The PDK used here is ASAP7 with modified .lib files: the timing, capacitance and power values were changed, while the .lef, .gds and wire RC files are unchanged. All results below are for the modified .lib, and differ from what the original PDK gives.

===== src/rtl/cva6_cheri_pkg.sv =====
// CHERI capability types shared by the CVA6 fetch-redirect path.
package cva6_cheri_pkg;

  typedef struct packed {
    logic        tag;
    logic [11:0] perms;
    logic [63:0] base;
    logic [63:0] top;
    logic [63:0] addr;
  } cap_pcc_t;

  localparam cap_pcc_t PCC_NULL_CAP = '{tag: 1'b0, perms: '0, base: '0, top: '0, addr: '0};

  typedef enum logic {
    IDLE,
    REDIRECT
  } redirect_state_e;

endpackage


===== src/rtl/ariane_pkg.sv =====
// Branch-resolution and predictor-training types for the CVA6 frontend.
package ariane_pkg;

  localparam int unsigned VLEN = 64;

  typedef enum logic [2:0] {
    NoCF,
    Branch,
    Jump,
    JumpR,
    Return
  } cf_t;

  typedef struct packed {
    logic                     valid;
    logic [VLEN-1:0]          pc;
    cva6_cheri_pkg::cap_pcc_t target_address;
    logic                     is_mispredict;
    logic                     is_taken;
    cf_t                      cf_type;
  } bp_resolve_t;

  typedef struct packed {
    logic            valid;
    logic [VLEN-1:0] pc;
    logic            taken;
  } bht_update_t;

  typedef struct packed {
    logic            valid;
    logic [VLEN-1:0] pc;
    logic [VLEN-1:0] target_address;
  } btb_update_t;

endpackage


===== src/rtl/cheri_pcc_redirect_unit.sv =====
// Turns resolved mispredicts into a held PCC fetch redirect, a one-cycle
// unissued-kill pulse, BHT/BTB training pulses and a saturating mispredict count.
module cheri_pcc_redirect_unit
  import ariane_pkg::*;
  import cva6_cheri_pkg::*;
(
  input  logic        clk_i,
  input  logic        rst_ni,
  input  bp_resolve_t resolved_branch_i,
  input  logic        flush_i,
  input  logic        redirect_ready_i,
  output logic        redirect_valid_o,
  output cap_pcc_t    redirect_pcc_o,
  output logic        flush_unissued_o,
  output bht_update_t bht_update_o,
  output btb_update_t btb_update_o,
  output logic [31:0] mispredict_cnt_o
);

  redirect_state_e state_q, state_d;
  cap_pcc_t        pcc_q, pcc_d;
  logic            flush_unissued_q;
  bht_update_t     bht_q;
  btb_update_t     btb_q;
  logic [31:0]     mispredict_cnt_q;

  logic accept;
  logic bht_fire;
  logic btb_fire;

  always_comb begin
    accept   = resolved_branch_i.valid && resolved_branch_i.is_mispredict && !flush_i;
    bht_fire = resolved_branch_i.valid && (resolved_branch_i.cf_type == Branch) && !flush_i;
    btb_fire = resolved_branch_i.valid && resolved_branch_i.is_mispredict
               && (resolved_branch_i.cf_type == JumpR) && !flush_i;
  end

  // Flush beats a new mispredict, which in turn beats the frontend accepting
  // the old redirect (latest target wins even on the handshake cycle).
  always_comb begin
    state_d = state_q;
    pcc_d   = pcc_q;
    if (flush_i) begin
      state_d = IDLE;
    end else if (accept) begin
      state_d = REDIRECT;
      pcc_d   = resolved_branch_i.target_address;
    end else if (state_q == REDIRECT && redirect_ready_i) begin
      state_d = IDLE;
    end
  end

  always_ff @(posedge clk_i) begin
    if (!rst_ni) begin
      state_q          <= IDLE;
      pcc_q            <= PCC_NULL_CAP;
      flush_unissued_q <= 1'b0;
      bht_q            <= '0;
      btb_q            <= '0;
      mispredict_cnt_q <= '0;
    end else begin
      state_q                  <= state_d;
      pcc_q                    <= pcc_d;
      flush_unissued_q         <= accept;
      bht_q.valid              <= bht_fire;
      bht_q.pc                 <= resolved_branch_i.pc;
      bht_q.taken              <= resolved_branch_i.is_taken;
      btb_q.valid              <= btb_fire;
      btb_q.pc                 <= resolved_branch_i.pc;
      btb_q.target_address     <= resolved_branch_i.target_address.addr;
      if (accept && (mispredict_cnt_q != '1)) begin
        mispredict_cnt_q <= mispredict_cnt_q + 32'd1;
      end
    end
  end

  assign redirect_valid_o = (state_q == REDIRECT);
  assign redirect_pcc_o   = pcc_q;
  assign flush_unissued_o = flush_unissued_q;
  assign bht_update_o     = bht_q;
  assign btb_update_o     = btb_q;
  assign mispredict_cnt_o = mispredict_cnt_q;

endmodule


===== config.mk =====
export PLATFORM = asap7
export DESIGN_NAME = cheri_pcc_redirect_unit
export DESIGN_NICKNAME = d
export VERILOG_FILES = /design/src/rtl/cva6_cheri_pkg.sv /design/src/rtl/ariane_pkg.sv /design/src/rtl/cheri_pcc_redirect_unit.sv
export SDC_FILE = /design/constraint.sdc
export NUM_CORES = 1
export LEC_CHECK = 0
export ABC_AREA = 1
export BUFFER_PORTS_ARGS = -buffer_cell BUFx2_ASAP7_75t_R
export CORE_MARGIN = 0.75
export CORE_UTILIZATION = 35
export CORNER = WC
export DETAILED_ROUTE_END_ITERATION = 10
export PLACE_DENSITY = 0.7
export SYNTH_ARGS = -nofsm -noshare
export SYNTH_HDL_FRONTEND = slang
export SYNTH_SLANG_ARGS = --single-unit
export WC_NLDM_LIB_FILES = /design/modified/asap7sc7p5t_AO_RVT_SS_nldm_211120.lib /design/modified/asap7sc7p5t_INVBUF_RVT_SS_nldm_220122.lib /design/modified/asap7sc7p5t_OA_RVT_SS_nldm_211120.lib /design/modified/asap7sc7p5t_SIMPLE_RVT_SS_nldm_211120.lib /design/modified/asap7sc7p5t_SEQ_RVT_SS_nldm_220123.lib

===== constraint.sdc =====
# times in ps, capacitances in fF
create_clock -name clk_i -period 691 [get_ports clk_i]
set_clock_uncertainty 10 [all_clocks]
set_input_delay 103.65 -clock clk_i [delete_from_list [all_inputs] [get_ports clk_i]]
set_output_delay 103.65 -clock clk_i [all_outputs]
set_load 1 [all_outputs]

===== asap7_excerpts/config.mk =====
# Excerpt of asap7/config.mk
# A value set with ?= is a default, which the design's own settings replace.
export DONT_USE_CELLS          = *x1p*_ASAP7* *xp*_ASAP7*
export DONT_USE_CELLS          += SDF* ICG*
export IO_PLACER_H             ?= M4
export IO_PLACER_V             ?= M5
export MIN_ROUTING_LAYER       ?= M2
export MIN_CLK_ROUTING_LAYER   ?= M4
export MAX_ROUTING_LAYER       ?= M7

===== asap7_excerpts/tech.lef =====
# Excerpt of asap7/lef/asap7_tech_1x_201209.lef
LAYER M1
  TYPE ROUTING ;
  DIRECTION VERTICAL ;
  PITCH 0.036 ;
  WIDTH 0.018 ;
END M1
LAYER M2
  TYPE ROUTING ;
  DIRECTION HORIZONTAL ;
  WIDTH 0.018 ;
  PITCH 0.045 0.036 ;
END M2
LAYER M3
  TYPE ROUTING ;
  DIRECTION VERTICAL ;
  PITCH 0.036 ;
  WIDTH 0.018 ;
END M3
LAYER M4
  TYPE ROUTING ;
  DIRECTION HORIZONTAL ;
  PITCH 0.048 ;
  WIDTH 0.024 ;
END M4
LAYER M5
  TYPE ROUTING ;
  DIRECTION VERTICAL ;
  PITCH 0.048 ;
  WIDTH 0.024 ;
END M5
LAYER M6
  TYPE ROUTING ;
  DIRECTION HORIZONTAL ;
  PITCH 0.064 ;
  WIDTH 0.032 ;
END M6
LAYER M7
  TYPE ROUTING ;
  DIRECTION VERTICAL ;
  PITCH 0.064 ;
  WIDTH 0.032 ;
  TYPE ROUTING ;
  DIRECTION VERTICAL ;
END M7
# Excerpt of asap7/lef/asap7sc7p5t_28_R_1x_220121a.lef
SITE asap7sc7p5t
  CLASS CORE ;
  SIZE 0.054 BY 0.270 ;
END asap7sc7p5t

===== asap7_excerpts/setRC.tcl =====
# Excerpt of asap7/setRC.tcl
# kohm/um and fF/um, for estimates until the routed wires are extracted.
set_layer_rc -layer M2 -resistance 4.62311E-02 -capacitance 1.84542E-01
set_layer_rc -layer M3 -resistance 3.63251E-02 -capacitance 1.53955E-01
set_layer_rc -layer M4 -resistance 2.03083E-02 -capacitance 1.89434E-01
set_layer_rc -layer M5 -resistance 1.93005E-02 -capacitance 1.71593E-01
set_layer_rc -layer M6 -resistance 1.18619E-02 -capacitance 1.76146E-01
set_layer_rc -layer M7 -resistance 1.25311E-02 -capacitance 1.47030E-01
set_wire_rc -signal -resistance 3.23151E-02 -capacitance 1.73323E-01
set_wire_rc -clock -resistance 5.13971E-02 -capacitance 1.44549E-01

===== asap7_excerpts/modified/cells.lib =====
/* Modified .lib (not the original ASAP7 values) */
/* Excerpt of the modified library that the flow read. Cells: for some kinds of gate, the type with
   the most instances after synthesis of the first run. Some cells of the worst setup path after
   layout of the first run are included. Some of that path's arcs have their delay table, with only
   the index points near the path's slews and loads. Further tables are examples, with their first
   few index points only. Units and nominal conditions, the same in each file, are given once. Other
   cells, attributes and tables are omitted. */
/* /design/modified/asap7sc7p5t_AO_RVT_SS_nldm_211120.lib (modified) */
library (asap7sc7p5t_AO_RVT_SS_nldm_211120) {
  delay_model : table_lookup;
  capacitive_load_unit (1,ff);
  leakage_power_unit : "1pW";
  time_unit : "1ps";
  voltage_unit : "1V";
  nom_voltage : 0.63;
  lu_table_template (delay_template_7x7_x1) {
    variable_1 : input_net_transition;
    variable_2 : total_output_net_capacitance;
  }
  cell (AOI21x1_ASAP7_75t_R) {
    area : 0.11664;
    leakage_power () {
      value : 1157.61;
    }
    pin (Y) {
      direction : output;
      function : "(!A1 * !B) + (!A2 * !B)";
      timing () {
        related_pin : "A1";
        timing_sense : negative_unate;
        timing_type : combinational;
        cell_rise (delay_template_7x7_x1) {
          index_1 ("5, 10");
          index_2 ("0.36, 0.72, 1.44");
          values ( \
            "12.7672, 15.3729, 20.3899", \
            "14.0274, 16.6521, 21.7418" \
          );
        }
      }
    }
    pin (A1) {
      direction : input;
      capacitance : 1.11181;
    }
    pin (A2) {
      direction : input;
      capacitance : 0.95618;
    }
    pin (B) {
      direction : input;
      capacitance : 1.15166;
    }
  }
}
/* /design/modified/asap7sc7p5t_INVBUF_RVT_SS_nldm_220122.lib (modified) */
library (asap7sc7p5t_INVBUF_RVT_SS_nldm_211120) {
  lu_table_template (delay_template_7x7_x1) {
    variable_1 : input_net_transition;
    variable_2 : total_output_net_capacitance;
  }
  power_lut_template (power_template_7x7_x1) {
    variable_1 : input_transition_time;
    variable_2 : total_output_net_capacitance;
  }
  cell (BUFx2_ASAP7_75t_R) {
    area : 0.0729;
    leakage_power () {
      value : 1659.59;
    }
    pin (Y) {
      direction : output;
      function : "A";
      internal_power () {
        related_pin : "A";
        rise_power (power_template_7x7_x1) {
          index_1 ("5, 10, 20");
          index_2 ("1.44, 2.88");
          values ( \
            "0.112286, 0.1174", \
            "0.110734, 0.115677", \
            "0.107318, 0.111507" \
          );
        }
      }
    }
    pin (A) {
      direction : input;
      capacitance : 0.541955;
    }
  }
  cell (BUFx3_ASAP7_75t_R) {
    area : 0.08748;
    pin (Y) {
      direction : output;
      function : "A";
      timing () {
        related_pin : "A";
        timing_sense : positive_unate;
        timing_type : combinational;
        cell_fall (delay_template_7x7_x1) {
          index_1 ("40, 80");
          index_2 ("1.44, 2.88, 5.76");
          values ( \
            "64.8186, 70.7058, 80.6377", \
            "83.3593, 89.811, 100.178" \
          );
        }
      }
    }
    pin (A) {
      direction : input;
      capacitance : 0.628846;
    }
  }
  cell (BUFx6f_ASAP7_75t_R) {
    area : 0.1458;
    pin (Y) {
      direction : output;
      function : "A";
      timing () {
        related_pin : "A";
        timing_sense : positive_unate;
        timing_type : combinational;
        cell_rise (delay_template_7x7_x1) {
          index_1 ("20, 40");
          index_2 ("2.88, 5.76");
          values ( \
            "45.658, 52.2314", \
            "57.1888, 63.7203" \
          );
        }
      }
    }
    pin (A) {
      direction : input;
      capacitance : 1.19759;
    }
  }
  cell (INVx1_ASAP7_75t_R) {
    area : 0.04374;
    leakage_power () {
      value : 417.223;
    }
    pin (Y) {
      direction : output;
      function : "!A";
    }
    pin (A) {
      direction : input;
      capacitance : 0.596129;
    }
  }
  cell (INVx3_ASAP7_75t_R) {
    area : 0.0729;
    pin (Y) {
      direction : output;
      function : "!A";
      timing () {
        related_pin : "A";
        timing_sense : negative_unate;
        timing_type : combinational;
        cell_rise (delay_template_7x7_x1) {
          index_1 ("10, 20, 40");
          index_2 ("1.44, 2.88");
          values ( \
            "13.3836, 17.7862", \
            "17.5871, 22.9333", \
            "23.177, 30.6072" \
          );
        }
      }
    }
    pin (A) {
      direction : input;
      capacitance : 1.69144;
    }
  }
}
/* /design/modified/asap7sc7p5t_OA_RVT_SS_nldm_211120.lib (modified) */
library (asap7sc7p5t_OA_RVT_SS_nldm_211120) {
  lu_table_template (delay_template_7x7_x1) {
    variable_1 : input_net_transition;
    variable_2 : total_output_net_capacitance;
  }
  power_lut_template (power_template_7x7_x1) {
    variable_1 : input_transition_time;
    variable_2 : total_output_net_capacitance;
  }
  cell (OA21x2_ASAP7_75t_R) {
    area : 0.10206;
    leakage_power () {
      value : 1796.89;
    }
    pin (Y) {
      direction : output;
      function : "(A1 * B) + (A2 * B)";
      timing () {
        related_pin : "A1";
        timing_sense : positive_unate;
        timing_type : combinational;
        cell_rise (delay_template_7x7_x1) {
          index_1 ("5, 10, 20");
          index_2 ("1.44, 2.88, 5.76");
          values ( \
            "47.4098, 56.5192, 72.4188", \
            "49.8136, 58.9356, 74.8403", \
            "55.2337, 64.3122, 80.229" \
          );
        }
      }
      internal_power () {
        related_pin : "B";
        when : "(!A1 * A2)";
        rise_power (power_template_7x7_x1) {
          index_1 ("5, 10");
          index_2 ("1.44, 2.88");
          values ( \
            "0.128018, 0.133642", \
            "0.126227, 0.131653" \
          );
        }
      }
    }
    pin (A1) {
      direction : input;
      capacitance : 0.405274;
    }
    pin (A2) {
      direction : input;
      capacitance : 0.42891;
    }
    pin (B) {
      direction : input;
      capacitance : 0.41997;
    }
  }
}
/* /design/modified/asap7sc7p5t_SIMPLE_RVT_SS_nldm_211120.lib (modified) */
library (asap7sc7p5t_SIMPLE_RVT_SS_nldm_211120) {
  lu_table_template (delay_template_7x7_x1) {
    variable_1 : input_net_transition;
    variable_2 : total_output_net_capacitance;
  }
  cell (AND3x1_ASAP7_75t_R) {
    area : 0.08748;
    leakage_power () {
      value : 1221.32;
    }
    pin (Y) {
      direction : output;
      function : "(A * B * C)";
      timing () {
        related_pin : "A";
        timing_sense : positive_unate;
        timing_type : combinational;
        cell_rise (delay_template_7x7_x1) {
          index_1 ("5, 10");
          index_2 ("0.72, 1.44, 2.88");
          values ( \
            "65.0496, 76.8831, 97.4124", \
            "67.505, 79.2688, 99.8568" \
          );
        }
      }
    }
    pin (A) {
      direction : input;
      capacitance : 0.515748;
    }
    pin (B) {
      direction : input;
      capacitance : 0.480465;
    }
    pin (C) {
      direction : input;
      capacitance : 0.479722;
    }
  }
  cell (NAND2x1_ASAP7_75t_R) {
    area : 0.08748;
    leakage_power () {
      value : 724.129;
    }
    pin (Y) {
      direction : output;
      function : "(!A) + (!B)";
      timing () {
        related_pin : "A";
        timing_sense : negative_unate;
        timing_type : combinational;
        cell_rise (delay_template_7x7_x1) {
          index_1 ("5, 10, 20");
          index_2 ("0.72, 1.44, 2.88");
          values ( \
            "17.8135, 23.4619, 34.5208", \
            "19.7702, 25.4671, 36.5719", \
            "23.9802, 29.6425, 40.7476" \
          );
        }
      }
    }
    pin (A) {
      direction : input;
      capacitance : 0.924899;
    }
    pin (B) {
      direction : input;
      capacitance : 0.924444;
    }
  }
  cell (NOR2x1_ASAP7_75t_R) {
    area : 0.08748;
    leakage_power () {
      value : 770.942;
    }
    pin (Y) {
      direction : output;
      function : "(!A * !B)";
      timing () {
        related_pin : "A";
        timing_sense : negative_unate;
        timing_type : combinational;
        cell_rise (delay_template_7x7_x1) {
          index_1 ("5, 10");
          index_2 ("0.72, 1.44");
          values ( \
            "23.9849, 31.9831", \
            "26.7921, 34.8496" \
          );
        }
      }
    }
    pin (A) {
      direction : input;
      capacitance : 1.03423;
    }
    pin (B) {
      direction : input;
      capacitance : 1.05122;
    }
  }
  cell (OR5x1_ASAP7_75t_R) {
    area : 0.11664;
    leakage_power () {
      value : 698.367;
    }
    pin (Y) {
      direction : output;
      function : "(A) + (B) + (C) + (D) + (E)";
      timing () {
        related_pin : "A";
        timing_sense : positive_unate;
        timing_type : combinational;
        cell_rise (delay_template_7x7_x1) {
          index_1 ("5, 10, 20");
          index_2 ("0.72, 1.44");
          values ( \
            "42.264, 51.3279", \
            "45.4632, 54.5355", \
            "52.1935, 61.2208" \
          );
        }
      }
    }
    pin (A) {
      direction : input;
      capacitance : 0.410599;
    }
    pin (B) {
      direction : input;
      capacitance : 0.369528;
    }
    pin (C) {
      direction : input;
      capacitance : 0.368215;
    }
    pin (D) {
      direction : input;
      capacitance : 0.369303;
    }
    pin (E) {
      direction : input;
      capacitance : 0.400919;
    }
  }
  cell (XOR2x2_ASAP7_75t_R) {
    area : 0.16038;
    leakage_power () {
      value : 2271.16;
    }
    pin (Y) {
      direction : output;
      function : "(A * !B) + (!A * B)";
      timing () {
        related_pin : "A";
        timing_sense : positive_unate;
        timing_type : combinational;
        when : "!B";
        cell_rise (delay_template_7x7_x1) {
          index_1 ("5, 10, 20");
          index_2 ("1.44, 2.88, 5.76");
          values ( \
            "53.7784, 63.7184, 80.8452", \
            "56.1497, 66.0685, 83.1831", \
            "60.2346, 70.1531, 87.2401" \
          );
        }
      }
    }
    pin (A) {
      direction : input;
      capacitance : 0.889618;
    }
    pin (B) {
      direction : input;
      capacitance : 0.946214;
    }
  }
}
/* /design/modified/asap7sc7p5t_SEQ_RVT_SS_nldm_220123.lib (modified) */
library (asap7sc7p5t_SEQ_RVT_SS_nldm_220123) {
  lu_table_template (delay_template_7x7) {
    variable_1 : input_net_transition;
    variable_2 : total_output_net_capacitance;
  }
  power_lut_template (passive_power_template_7x1) {
    variable_1 : input_transition_time;
  }
  cell (DFFHQNx1_ASAP7_75t_R) {
    area : 0.2916;
    leakage_power () {
      value : 2738.97;
    }
    pin (QN) {
      direction : output;
      function : "IQN";
      timing () {
        related_pin : "CLK";
        timing_sense : non_unate;
        timing_type : rising_edge;
        cell_fall (delay_template_7x7) {
          index_1 ("20, 40, 80, 160");
          index_2 ("0.72, 1.44, 2.88, 5.76");
          values ( \
            "136.85, 152.129, 176.199, 211.256", \
            "149.42, 164.692, 188.767, 223.83", \
            "168.996, 184.252, 208.317, 243.377", \
            "196.37, 211.637, 235.768, 270.83" \
          );
        }
      }
    }
    pin (CLK) {
      direction : input;
      capacitance : 0.393041;
      internal_power () {
        when : "(!D * !QN)";
        fall_power (passive_power_template_7x1) {
          index_1 ("5, 10, 20");
          values ( \
            "0.47838, 0.476151, 0.471808" \
          );
        }
      }
    }
    pin (D) {
      direction : input;
      capacitance : 0.461759;
    }
    ff (IQN,IQNN) {
      clocked_on : "CLK";
      next_state : "!D";
    }
  }
}

Results with the modified .lib:
# [Word level (Yosys, flattened, before mapping)]
# Index checks and enable logic that the tools add are counted.
# W data, S select, Z words.
[op_classes] eq_ne=3 n_reduce_logical=12 bitwise=2 add_sub_neg=1 mux=2
[ops] cell="$add A32 B1 Y32 const B" n=1
[ops] cell="$ne A32 B32 Y1 const B" n=1
[ops] cell="$logic_and A1 B1 Y1" n=8
[ops] cell="$eq A3 B1 Y1 const B" n=1
[ops] cell="$eq A3 B2 Y1 const B" n=1
[ops] cell="$mux W1" n=2
[ops] cell="$not A1 Y1" n=2
[ops] cell="$reduce_and A2 Y1" n=1
[ops] cell="$reduce_bool A2 Y1" n=1
[ops] cell="$reduce_or A2 Y1" n=1
[ops] cell="$logic_not A1 Y1" n=1
[totals] ff_bits=370 in_bits=279 out_inout_bits=434 word_cells=33

# [Logic depth before layout (Yosys ltp)]
# Gate-level depths: netlist of the first run.
[depth] depth_word=3 mapped_depth=12 depth_no_buf=12

# [Least setup slack after synthesis of the first run]
# No wires, ideal clock.
[synth_timing] path_kind="register to register" from="reg mispredict_cnt_q[8] (netlist: mispredict_cnt_o[8])" to="reg mispredict_cnt_q[22] (netlist: mispredict_cnt_o[22])" stages_incl_launch_ff=10 setup_ps=55.1 period_less_slack_ps=763.8 t_arrival_ps=698.7 path_slack_ps=-72.8 n_path_buf=1 path_cell_list="DFFHQNx1 NOR2x1 NAND2x2 NOR2x2 NAND2x2 OAI21x1 BUFx6f AOI21x1 INVx1 AOI21x1"
[synth_via] elab_chain_cells=2
[synth_rtl] element="from (decl)" line="cheri_pcc_redirect_unit.sv:25" text="logic [31:0] mispredict_cnt_q;"
[synth_rtl] element="from (signal assigned)" line="cheri_pcc_redirect_unit.sv:72" text="mispredict_cnt_q <= mispredict_cnt_q + 32'd1;"
[synth_rtl] element="parallel branches: the longest is 2 deep, another holds $add A32 B1 Y32"
# Parallel ways; which one is timed is not known.
# A chain may end at the register's enable or synchronous reset.

# [Worst setup path in the final report of the first run]
[layout_timing] from="reg mispredict_cnt_q[13] (netlist: mispredict_cnt_o[13])" to="out mispredict_cnt_o[13]"
[layout_lines] element="to (decl)" line="cheri_pcc_redirect_unit.sv:17" text="output logic [31:0] mispredict_cnt_o"
# No word-level cell between the ends.

# [Cells and area after synthesis of the first run, for the excerpt's cell types]
[synth_cell_usage] cell="INVx1" n=549 area_um2=24.013
[synth_cell_usage] cell="OA21x2" n=410 area_um2=41.845
[synth_cell_usage] cell="DFFHQNx1" n=370 area_um2=107.892
[synth_cell_usage] cell="BUFx2" n=356 area_um2=25.952
[synth_cell_usage] cell="NAND2x1" n=219 area_um2=19.158
[synth_cell_usage] cell="NOR2x1" n=48 area_um2=4.199
[synth_cell_usage] cell="AOI21x1" n=41 area_um2=4.782
[synth_cell_usage] cell="XOR2x2" n=8 area_um2=1.283
[synth_cell_usage] cell="INVx3" n=8 area_um2=0.583
[synth_cell_usage] cell="BUFx6f" n=4 area_um2=0.583
[synth_cell_usage] cell="AND3x1" n=2 area_um2=0.175
[synth_cell_usage] cell="OR5x1" n=1 area_um2=0.117
[synth_cell_usage] cell="other types (11)" n=75 area_um2=10.002
[synth_cell_usage] cell="all cells" n=2091 area_um2=240.585

# [Slew, load and delay along the final worst setup path of the first run]
# Loads are pin plus wire capacitance. Wire resistance can move a delay away from a plain table lookup.
[layout_launch] path_kind="register to output" launch_clk_at_ps=262.4
[layout_arcs] cell="DFFHQNx1" pins="CLK->QN" edge_in_out="rise->fall" input_wire_delay_ps=0.0 in_slew_ps=45.9 fanout=2 load_fF=1.57 cell_delay_ps=169.7 out_arrival_ps=432.1
[layout_arcs] cell="BUFx3" pins="A->Y" edge_in_out="fall->fall" input_wire_delay_ps=0.1 in_slew_ps=76.3 fanout=2 load_fF=2.52 cell_delay_ps=86.3 out_arrival_ps=518.5
[layout_arcs] cell="INVx3" pins="A->Y" edge_in_out="fall->rise" input_wire_delay_ps=0.3 in_slew_ps=32.7 fanout=2 load_fF=2.22 cell_delay_ps=24.7 out_arrival_ps=543.5
[layout_arcs] cell="BUFx6f" pins="A->Y" edge_in_out="rise->rise" input_wire_delay_ps=0.3 in_slew_ps=28.4 fanout=2 load_fF=2.23 cell_delay_ps=49.0 out_arrival_ps=592.7
[layout_arcs] cell="BUFx6f" pins="A->Y" edge_in_out="rise->rise" input_wire_delay_ps=0.2 in_slew_ps=20.9 fanout=2 load_fF=2.24 cell_delay_ps=44.6 out_arrival_ps=637.6
[layout_arcs] cell="BUFx6f" pins="A->Y" edge_in_out="rise->rise" input_wire_delay_ps=0.4 in_slew_ps=20.5 fanout=1 load_fF=1.44 cell_delay_ps=42.7 out_arrival_ps=680.7
[layout_capture] t_arrival_ps=680.8 required_ps=577.3 path_slack_ps=-103.5

Results with the modified .lib:
==> results of run 1 <==
power by group:
part           total (mW)  switching [mW]  internal (mW)
Combinational       0.193          0.0840          0.106
Sequential          0.558         0.00717          0.550
Clock               0.340           0.177          0.163
Total                1.09           0.268          0.819
cell usage after synthesis, drive strengths merged:
master    n  area (um^2)
AOI211    4        0.700
OAI21    10         1.17
BUF     360         26.5
AO31      1        0.233
OA21    410         41.8
XOR2      8         1.28
OA211     1        0.117
AOI21    41         4.78
AND5      1        0.117
INV     562         24.9
AND3      2        0.175
NAND2   230         20.8
OR5       1        0.117
NAND3    24         3.85
NOR2     53         4.93
AO21     13         1.14
DFFHQN  370          108
worst paths after layout:
| kind | slack [ps] | cells after the start | to |
|---|---|---|---|
| setup / recovery | -103 | 5 | mispredict_cnt_o[13] |
| setup reg to reg | -103 | 12 | mispredict_cnt_o[22] |
| hold / removal | -2 | 4 | redirect_valid_o |
| hold reg to reg | 171 | 2 | redirect_pcc_o[146] |
layer usage:
layer	wire [um]	share of wire (%)	vias up
M5	472	6.4	2
M6	0	0	0
M1	-	-	8540
M4	1090	15	464
M2	2220	30	11200
M7	0	0	-
M3	3610	49	1678
worst max-delay path, delay by kind of cell, from the launching register on:
kind / cells / cell delay, ps
flops: 1 / 170
buf+inv: 5 / 247
sequential cells by signal (all words and copies together) (netlist names):
signal and flops:
redirect_pcc_o 205, btb_update_o 129, mispredict_cnt_o 32, bht_update_o 2
flush_unissued_o 1, redirect_valid_o 1
metrics by stage:
| step | utilization, % | instance area [um^2] | instances |
|---|---|---|---|
| 3_3_place_gp | 42.1 | 286 | 2813 |
| 5_1_grt | 53.4 | 362 | 3676 |
| 4_1_cts | 51.4 | 349 | 3507 |
| 6_report | 53.4 | 362 | 3676 |
| 3_5_place_dp | 42.1 | 286 | 2813 |
| 2_1_floorplan | - | 241 | 2091 |
kinds of logic (layout without fill, tap and decap cells):
logic type | count (synthesis) | after routing | share of synthesized area, %
xor+xnor | 8 | 8 | 0.533
buf+inv | 922 | 2265 | 21.4
simple gates | 311 | 312 | 12.4
flops | 370 | 370 | 44.8
compound gates | 480 | 480 | 20.8
repair_timing:
item,in CTS,in global routing
pin swaps,17,18
hold endpoints to repair,337,79
hold buffers,586,154
gates cloned,2,1
setup buffers,68,18
resized for setup,233,40
endpoints found under the setup margin,64,65
layout make-up:
class / count / share of cell area, %
well taps: 241 / 1.94
multi-input cells: 800 / 22.8
flip-flops and latches: 370 / 29.8
repair buffers: 1665 / 35.7
clock buffers: 28 / 2.12
clock inverters: 10 / 0.406
inverters: 562 / 7.21
==> impl_metrics.ini, run 1 <==
[cts]
clk_path_buf_depth = 3
cts_buffers = 21
cts_root_buffer = BUFx8
clkSlewWorstSetupHoldPaths_ps = 46
insertion_delay_ps = 262
htreeDepth = 1
cts_tree = built
clock-sinks = 370

[timing]
worst_slack_ps = -103
hold_violations = 1
fin_crit_ps = 794
max_clock_freq_ghz = 1.26
layout_worst_path_cycle_share_pct = 115
maxSlewViolCount = 4
max_slew.worst_pin.slew_ps = 320
slew_headroom_pct = -0.0493
setup_tns_ps = -3570
setup_viol_count_final = 64
whs_ps = -2.03
grt_setup_unrepaired = true

[finish]
final_common_cell = BUFx2
multi_input_area_um2 = 82.8
layout_common_cells = 1535 x BUFx2, 507 x INVx1, 410 x OA21x2, 370 x DFFHQNx1, 206 x NAND2x1
drive_gt1_share_pct = 64.6
nNetsFinal = 3699
seq_area_um2 = 108
area_growth_syn_to_layout_pct = 50.6
final.fill_count = 2685
antennaDiodeCount = 0

[worst_setup_path]
crit_top_cell = BUFx6f
critPathArrivalTime_ps = 681
critPathMaxStageDelay_ps = 170
worstPathCellList = BUFx3 -> INVx3 -> BUFx6f -> BUFx6f -> BUFx6f
worstPathMaxFanout = 2
end_kind = output pin
crit_slowest_cell = DFFHQNx1
cp.required_ps = 577
worstSetupPathType = flop to output pin
startpoint = mispredict_cnt_o[13]
timing.rr.start = mispredict_cnt_o[14]
cp-start-kind = flop

[status]
violations = hold timing, slew limit, setup timing
status = complete, but fails checks

[global_route]
grt-busiest-layer = M3
grt_use_m3_pct = 22.7
grt_pass1_vias = 20600
grt_usage_pct = 10.6
global_route.usage.m4_pct = 4.76
grt.overflow.total = 0
grt_max_degree = 121
m2_usage_pct = 20.5
grt_pass1_wl_um = 10600

[place]
place_ws_ps = -37.7
hpwl_um = 4790
port_buffers = 712
gp_congestion = 0.608

[drt]
vias = 21800
wl_per_cell_um = 2.01
firstDrtPassIters = 4
ant_nets = 0
drtIter0Drc = 262
viasPerCell = 5.94
routed_wl_um = 7390
drc = 0

[floorplanning]
io_pins = 713
core_um2 = 679
start_util_pct = 35.4
design.die.area_um2 = 768
rows = 96
die_y_um = 27.7
die_w_um = 27.7

[synth]
synthesis.instances = 2091
syn-cell-area_um2 = 241
syn_nets = 2370
synth_cell_type_count = 23
yosysWarnings = 1
yosysSeqAreaShare_pct = 44.8
syn_avg_cell_area_um2 = 0.115
ys_seq_elements = 370

[min_path]
worst_hold_startpoint = flush_i
hold_class = primary input to flop

[power_and_ir_drop]
total_power_mw = 1.09
p_per_area_mw_per_mm2 = 3010
vdd_drop_max_v = 0.00221
leakage_nw = 4210

[flow_run]
drv_cap = 0
Power figures use the tool's default switching activity.
==> run 2, diff against run 1 <==
- SKIP_CTS_REPAIR_TIMING: default -> 1
Results with the modified .lib:
==> run 2 against run 1 <==
The flow still finishes with violations (hold timing, slew limit, setup timing). Die area did not move. Largest power group unchanged. Total power down 1.2%. Via count shrank 4.2%. Count of clock-buffer cells in the layout unchanged. Utilization decreased by 1.8 points. Clock power is essentially flat. Critical path depth rose by 4. Cell count shrank 4.4%. Wire length down 4.7%. Register-to-register slack got worse by 2 ps. Worst hold slack got worse by 80 ps. First-iteration DRC count is 5.3% higher.
==> impl_metrics.ini, run 2 (synthesized netlist as in run 1, its figures left out) <==
[cts]
cts_tree = built
clock-sinks = 370
htreeDepth = 1
clk_path_buf_depth = 3
cts_buffers = 21
insertion_delay_ps = 259
cts_root_buffer = BUFx8
clkSlewWorstSetupHoldPaths_ps = 46

[finish]
final_common_cell = BUFx2
layout_common_cells = 1380 x BUFx2, 516 x INVx1, 410 x OA21x2, 370 x DFFHQNx1, 206 x NAND2x1
multi_input_area_um2 = 82.7
antennaDiodeCount = 0
largest_register_ffs = 205
final_area_um2 = 350
drive_gt1_share_pct = 62.5
final.fill_count = 2831
nNetsFinal = 3538
area_growth_syn_to_layout_pct = 45.4
seq_area_um2 = 108
fin_util_pct = 51.5

[global_route]
grt_pass1_vias = 16600
grt_max_degree = 121
grt.overflow.total = 0
grt_usage_pct = 8.92
grt_pass1_wl_um = 8800

[timing]
fin_crit_ps = 796
hold_violations = 79
grt_setup_unrepaired = true
whs_ps = -81.6
setup_viol_count_final = 63
maxSlewViolCount = 65
slew_headroom_pct = -21.1
max_slew.worst_pin.slew_ps = 388
worst_slack_ps = -105
max_clock_freq_ghz = 1.26
layout_worst_path_cycle_share_pct = 115
setup_tns_ps = -3652

[power_and_ir_drop]
leakage_nw = 4050
vdd_drop_max_v = 0.00228
p_per_area_mw_per_mm2 = 3080

[floorplanning]
io_pins = 713
start_util_pct = 35.4
rows = 96
design.die.area_um2 = 768
core_um2 = 679
die_w_um = 27.7
die_y_um = 27.7

[drt]
viasPerCell = 5.95
drc = 0
vias = 20900
wl_per_cell_um = 2.00
firstDrtPassIters = 4
ant_nets = 0
routed_wl_um = 7040
drtIter0Drc = 276

[worst_setup_path]
worstPathMaxFanout = 7
worstSetupPathType = flop to flop
cp-start-kind = flop
critPathArrivalTime_ps = 988
cp.required_ps = 883
end_kind = flop

[place]
gp_congestion = 0.608
place_ws_ps = -37.7
port_buffers = 712
placed_area_um2 = 286
hpwl_um = 4790

[flow_run]
drv_cap = 0

[min_path]
hold_class = primary input to flop

[status]
violations = hold timing, slew limit, setup timing
status = complete, but fails checks
==> run 2: cell types whose count changed in the layout (fill, tap and decap cells not counted) <==
cell / delta
BUFx2: -155
INVx4: -1
INVx2: -6
NOR2x1: +1
NOR2x2: -1
INVx1: +9
INVx3: -1
INVx8: -1
BUFx6f: -6
==> run 2: per-layer routing <==
| metal | routed length, um | global-route usage (%) | up-vias |
|---|---|---|---|
| M7 | 0 | 0 | - |
| M2 | 2180 | 17.7 | 10700 |
| M4 | 1030 | 4.88 | 445 |
| M5 | 424 | 3.88 | 2 |
| M3 | 3400 | 17.4 | 1593 |
| M1 | - | - | 8218 |
| M6 | 0 | 0 | 0 |
==> run 2: layout make-up <==
type / instances / share of cell area, %
Timing Repair Buffer: 1504 / 33.5
Inverter: 562 / 7.39
Tap cell: 241 / 2.01
Multi-Input combinational cell: 800 / 23.6
Clock inverter: 10 / 0.421
Clock buffer: 28 / 2.20
Sequential cell: 370 / 30.8
==> run 2: worst paths after layout <==
path / startpoint / endpoint / slack, ps / depth (start not counted)
setup reg to reg: mispredict_cnt_o[13] / mispredict_cnt_o[29] / -105 / 9
hold / removal: resolved_branch_i[99] / redirect_pcc_o[94] / -82 / 3
hold reg to reg: redirect_pcc_o[40] / redirect_pcc_o[40] / 172 / 2
setup / recovery: mispredict_cnt_o[13] / mispredict_cnt_o[29] / -105 / 9
==> run 2: stage by stage <==
step,std cells,total power [mW]
final,3515,1.08
after global routing,3515,1.11
after CTS,2851,1.04
after detailed placement,2813,0.718
after global placement,2813,0.717
after floorplan,2091,0.673
==> run 2: power by group <==
part	switching (mW)	total, mW	internal, mW	leakage, nW
clock network	0.175	0.338	0.163	158
registers	0.00711	0.558	0.550	877
logic	0.0796	0.181	0.0988	3010
==> run 2: worst max-delay path, stage by stage (launching register included) <==
cell and delay, ps:
DFFHQNx1 165, BUFx2 85, NOR2x1 45, NAND2x1 46, NOR2x2 48, NAND2x2 31
OAI21x1 121, BUFx6f 132, NAND2x1 31, AOI21x1 20
==> run 3, diff against run 2 <==
- RECOVER_POWER: default -> 25
Results with the modified .lib:
==> run 3 against run 2 <==
The flow still finishes with violations (hold timing, slew limit, setup timing). Sequential power is essentially flat. Global-route usage did not move. Worst hold slack worse by 0.24 ps. Total power increased by 0.13%. Non-clock buffer count unchanged. Worst setup slack better by 1.5 ps. Wire length rose by 0.14%. Sequential cell count unchanged. Clock power is essentially flat. Critical endpoint is now mispredict_cnt_o[15]. Largest power group unchanged.
==> impl_metrics.ini, run 3 (synthesized netlist as in run 1, its figures left out) <==
[drt]
ant_nets = 0
vias = 20900
route.m3.wl_um = 3420
routed-wl-m4_um = 1030
wl_m2_um = 2180
firstDrtPassIters = 4
drc = 0
wl_per_cell_um = 2.01
drtIter0Drc = 337
routed_wl_um = 7050
viasPerCell = 5.96

[worst_setup_path]
worstPathMaxFanout = 7
end_kind = flop
r2r-end = mispredict_cnt_o[15]
cp-start-kind = flop
timing.rr.start = mispredict_cnt_o[13]
startpoint = mispredict_cnt_o[13]
r2r_cells = 9
cp.required_ps = 884
worstSetupPathType = flop to flop
critPathArrivalTime_ps = 987
worst-r2r-setup-slack_ps = -103

[power_and_ir_drop]
total_power_mw = 1.08
leakage_nw = 4020
p_per_area_mw_per_mm2 = 3090
vdd_drop_max_v = 0.00228

[cts]
clock-sinks = 370
insertion_delay_ps = 261
clkSlewWorstSetupHoldPaths_ps = 46
clk_path_buf_depth = 3
cts_buffers = 21
htreeDepth = 1
cts_tree = built
cts_root_buffer = BUFx8

[min_path]
hold_class = primary input to flop
worstHoldPathCells = 3
worst_hold_startpoint = resolved_branch_i[99]
holdPathEnd = redirect_pcc_o[94]

[timing]
grt_setup_unrepaired = true
worst_slack_ps = -103
layout_worst_path_cycle_share_pct = 115
hold_violations = 79
slew_headroom_pct = -108
setup_viol_count_final = 72
max_clock_freq_ghz = 1.26
setup_tns_ps = -4252
max_slew.worst_pin.slew_ps = 664
fin_crit_ps = 794
maxSlewViolCount = 255
whs_ps = -81.8

[finish]
final_common_cell = BUFx2
drive_gt1_share_pct = 62.5
final_area_um2 = 349
multi_input_area_um2 = 82.7
fin_util_pct = 51.4
area_growth_syn_to_layout_pct = 44.9
nNetsFinal = 3538
antennaDiodeCount = 0
layout_common_cells = 1386 x BUFx2, 516 x INVx1, 410 x OA21x2, 370 x DFFHQNx1, 206 x NAND2x1
seq_area_um2 = 108
final.fill_count = 2839
largest_register_ffs = 205

[floorplanning]
die_w_um = 27.7
die_y_um = 27.7
io_pins = 713
rows = 96
design.die.area_um2 = 768
core_um2 = 679
start_util_pct = 35.4

[global_route]
grt.overflow.total = 0
grt_pass1_vias = 16600
grt_max_degree = 121
grt_pass1_wl_um = 8800
grt_usage_pct = 8.92

[status]
status = complete, but fails checks
violations = hold timing, slew limit, setup timing

[flow_run]
drv_cap = 0

[place]
gp_congestion = 0.608
port_buffers = 712
hpwl_um = 4790
placed_area_um2 = 286
place_ws_ps = -37.7
-- run 3: layout make-up --
type / instances / area share [%]
Timing Repair Buffer: 1504 / 33.3
Sequential cell: 370 / 30.9
Multi-Input combinational cell: 800 / 23.7
Inverter: 562 / 7.42
Clock buffer: 28 / 2.20
Tap cell: 241 / 2.02
Clock inverter: 10 / 0.422
-- run 3: metrics by stage --
step                      cells  hold slack [ps]
after floorplan            2091             92.6
after global placement     2813              142
after detailed placement   2813              143
after CTS                  2851             -157
after global routing       3515            -96.2
final                      3515            -81.8
-- run 3: worst max-delay path by stage --
| stage | slack, ps | end | depth (start not counted) |
|---|---|---|---|
| 5_1_grt | -129 | mispredict_cnt_o[26] | 10 |
| 2_1_floorplan | -65 | mispredict_cnt_o[22] | 9 |
| 3_3_place_gp | -27 | redirect_pcc_o[11] | 8 |
| 6_report | -103 | mispredict_cnt_o[15] | 9 |
| 3_5_place_dp | -38 | redirect_pcc_o[11] | 8 |
| 4_1_cts | -192 | mispredict_cnt_o[13] | 5 |
-- run 3: per-layer routing --
metal / up-vias / share of wire, % / global-route usage, %
M7: - / 0 / 0
M6: 0 / 0 / 0
M5: 2 / 6.0 / 3.88
M4: 445 / 15 / 4.88
M3: 1582 / 48 / 17.4
M2: 10700 / 31 / 17.7
M1: 8218 / - / -
-- run 3: worst max-delay path: stages, from the launching register on --
cell,delay [ps]
DFFHQNx1,165
BUFx2,85
NOR2x1,45
NAND2x1,46
NOR2x2,48
NAND2x2,31
OAI21x1,121
BUFx6f,132
NAND2x1,31
AOI21x1,20
-- run 3: where the power goes --
part	switching, mW	total (mW)	internal (mW)	leakage, nW
Sequential	0.00710	0.558	0.550	877
Clock	0.175	0.338	0.163	158
Combinational	0.0796	0.183	0.100	2990
Total	0.262	1.08	0.813	4020
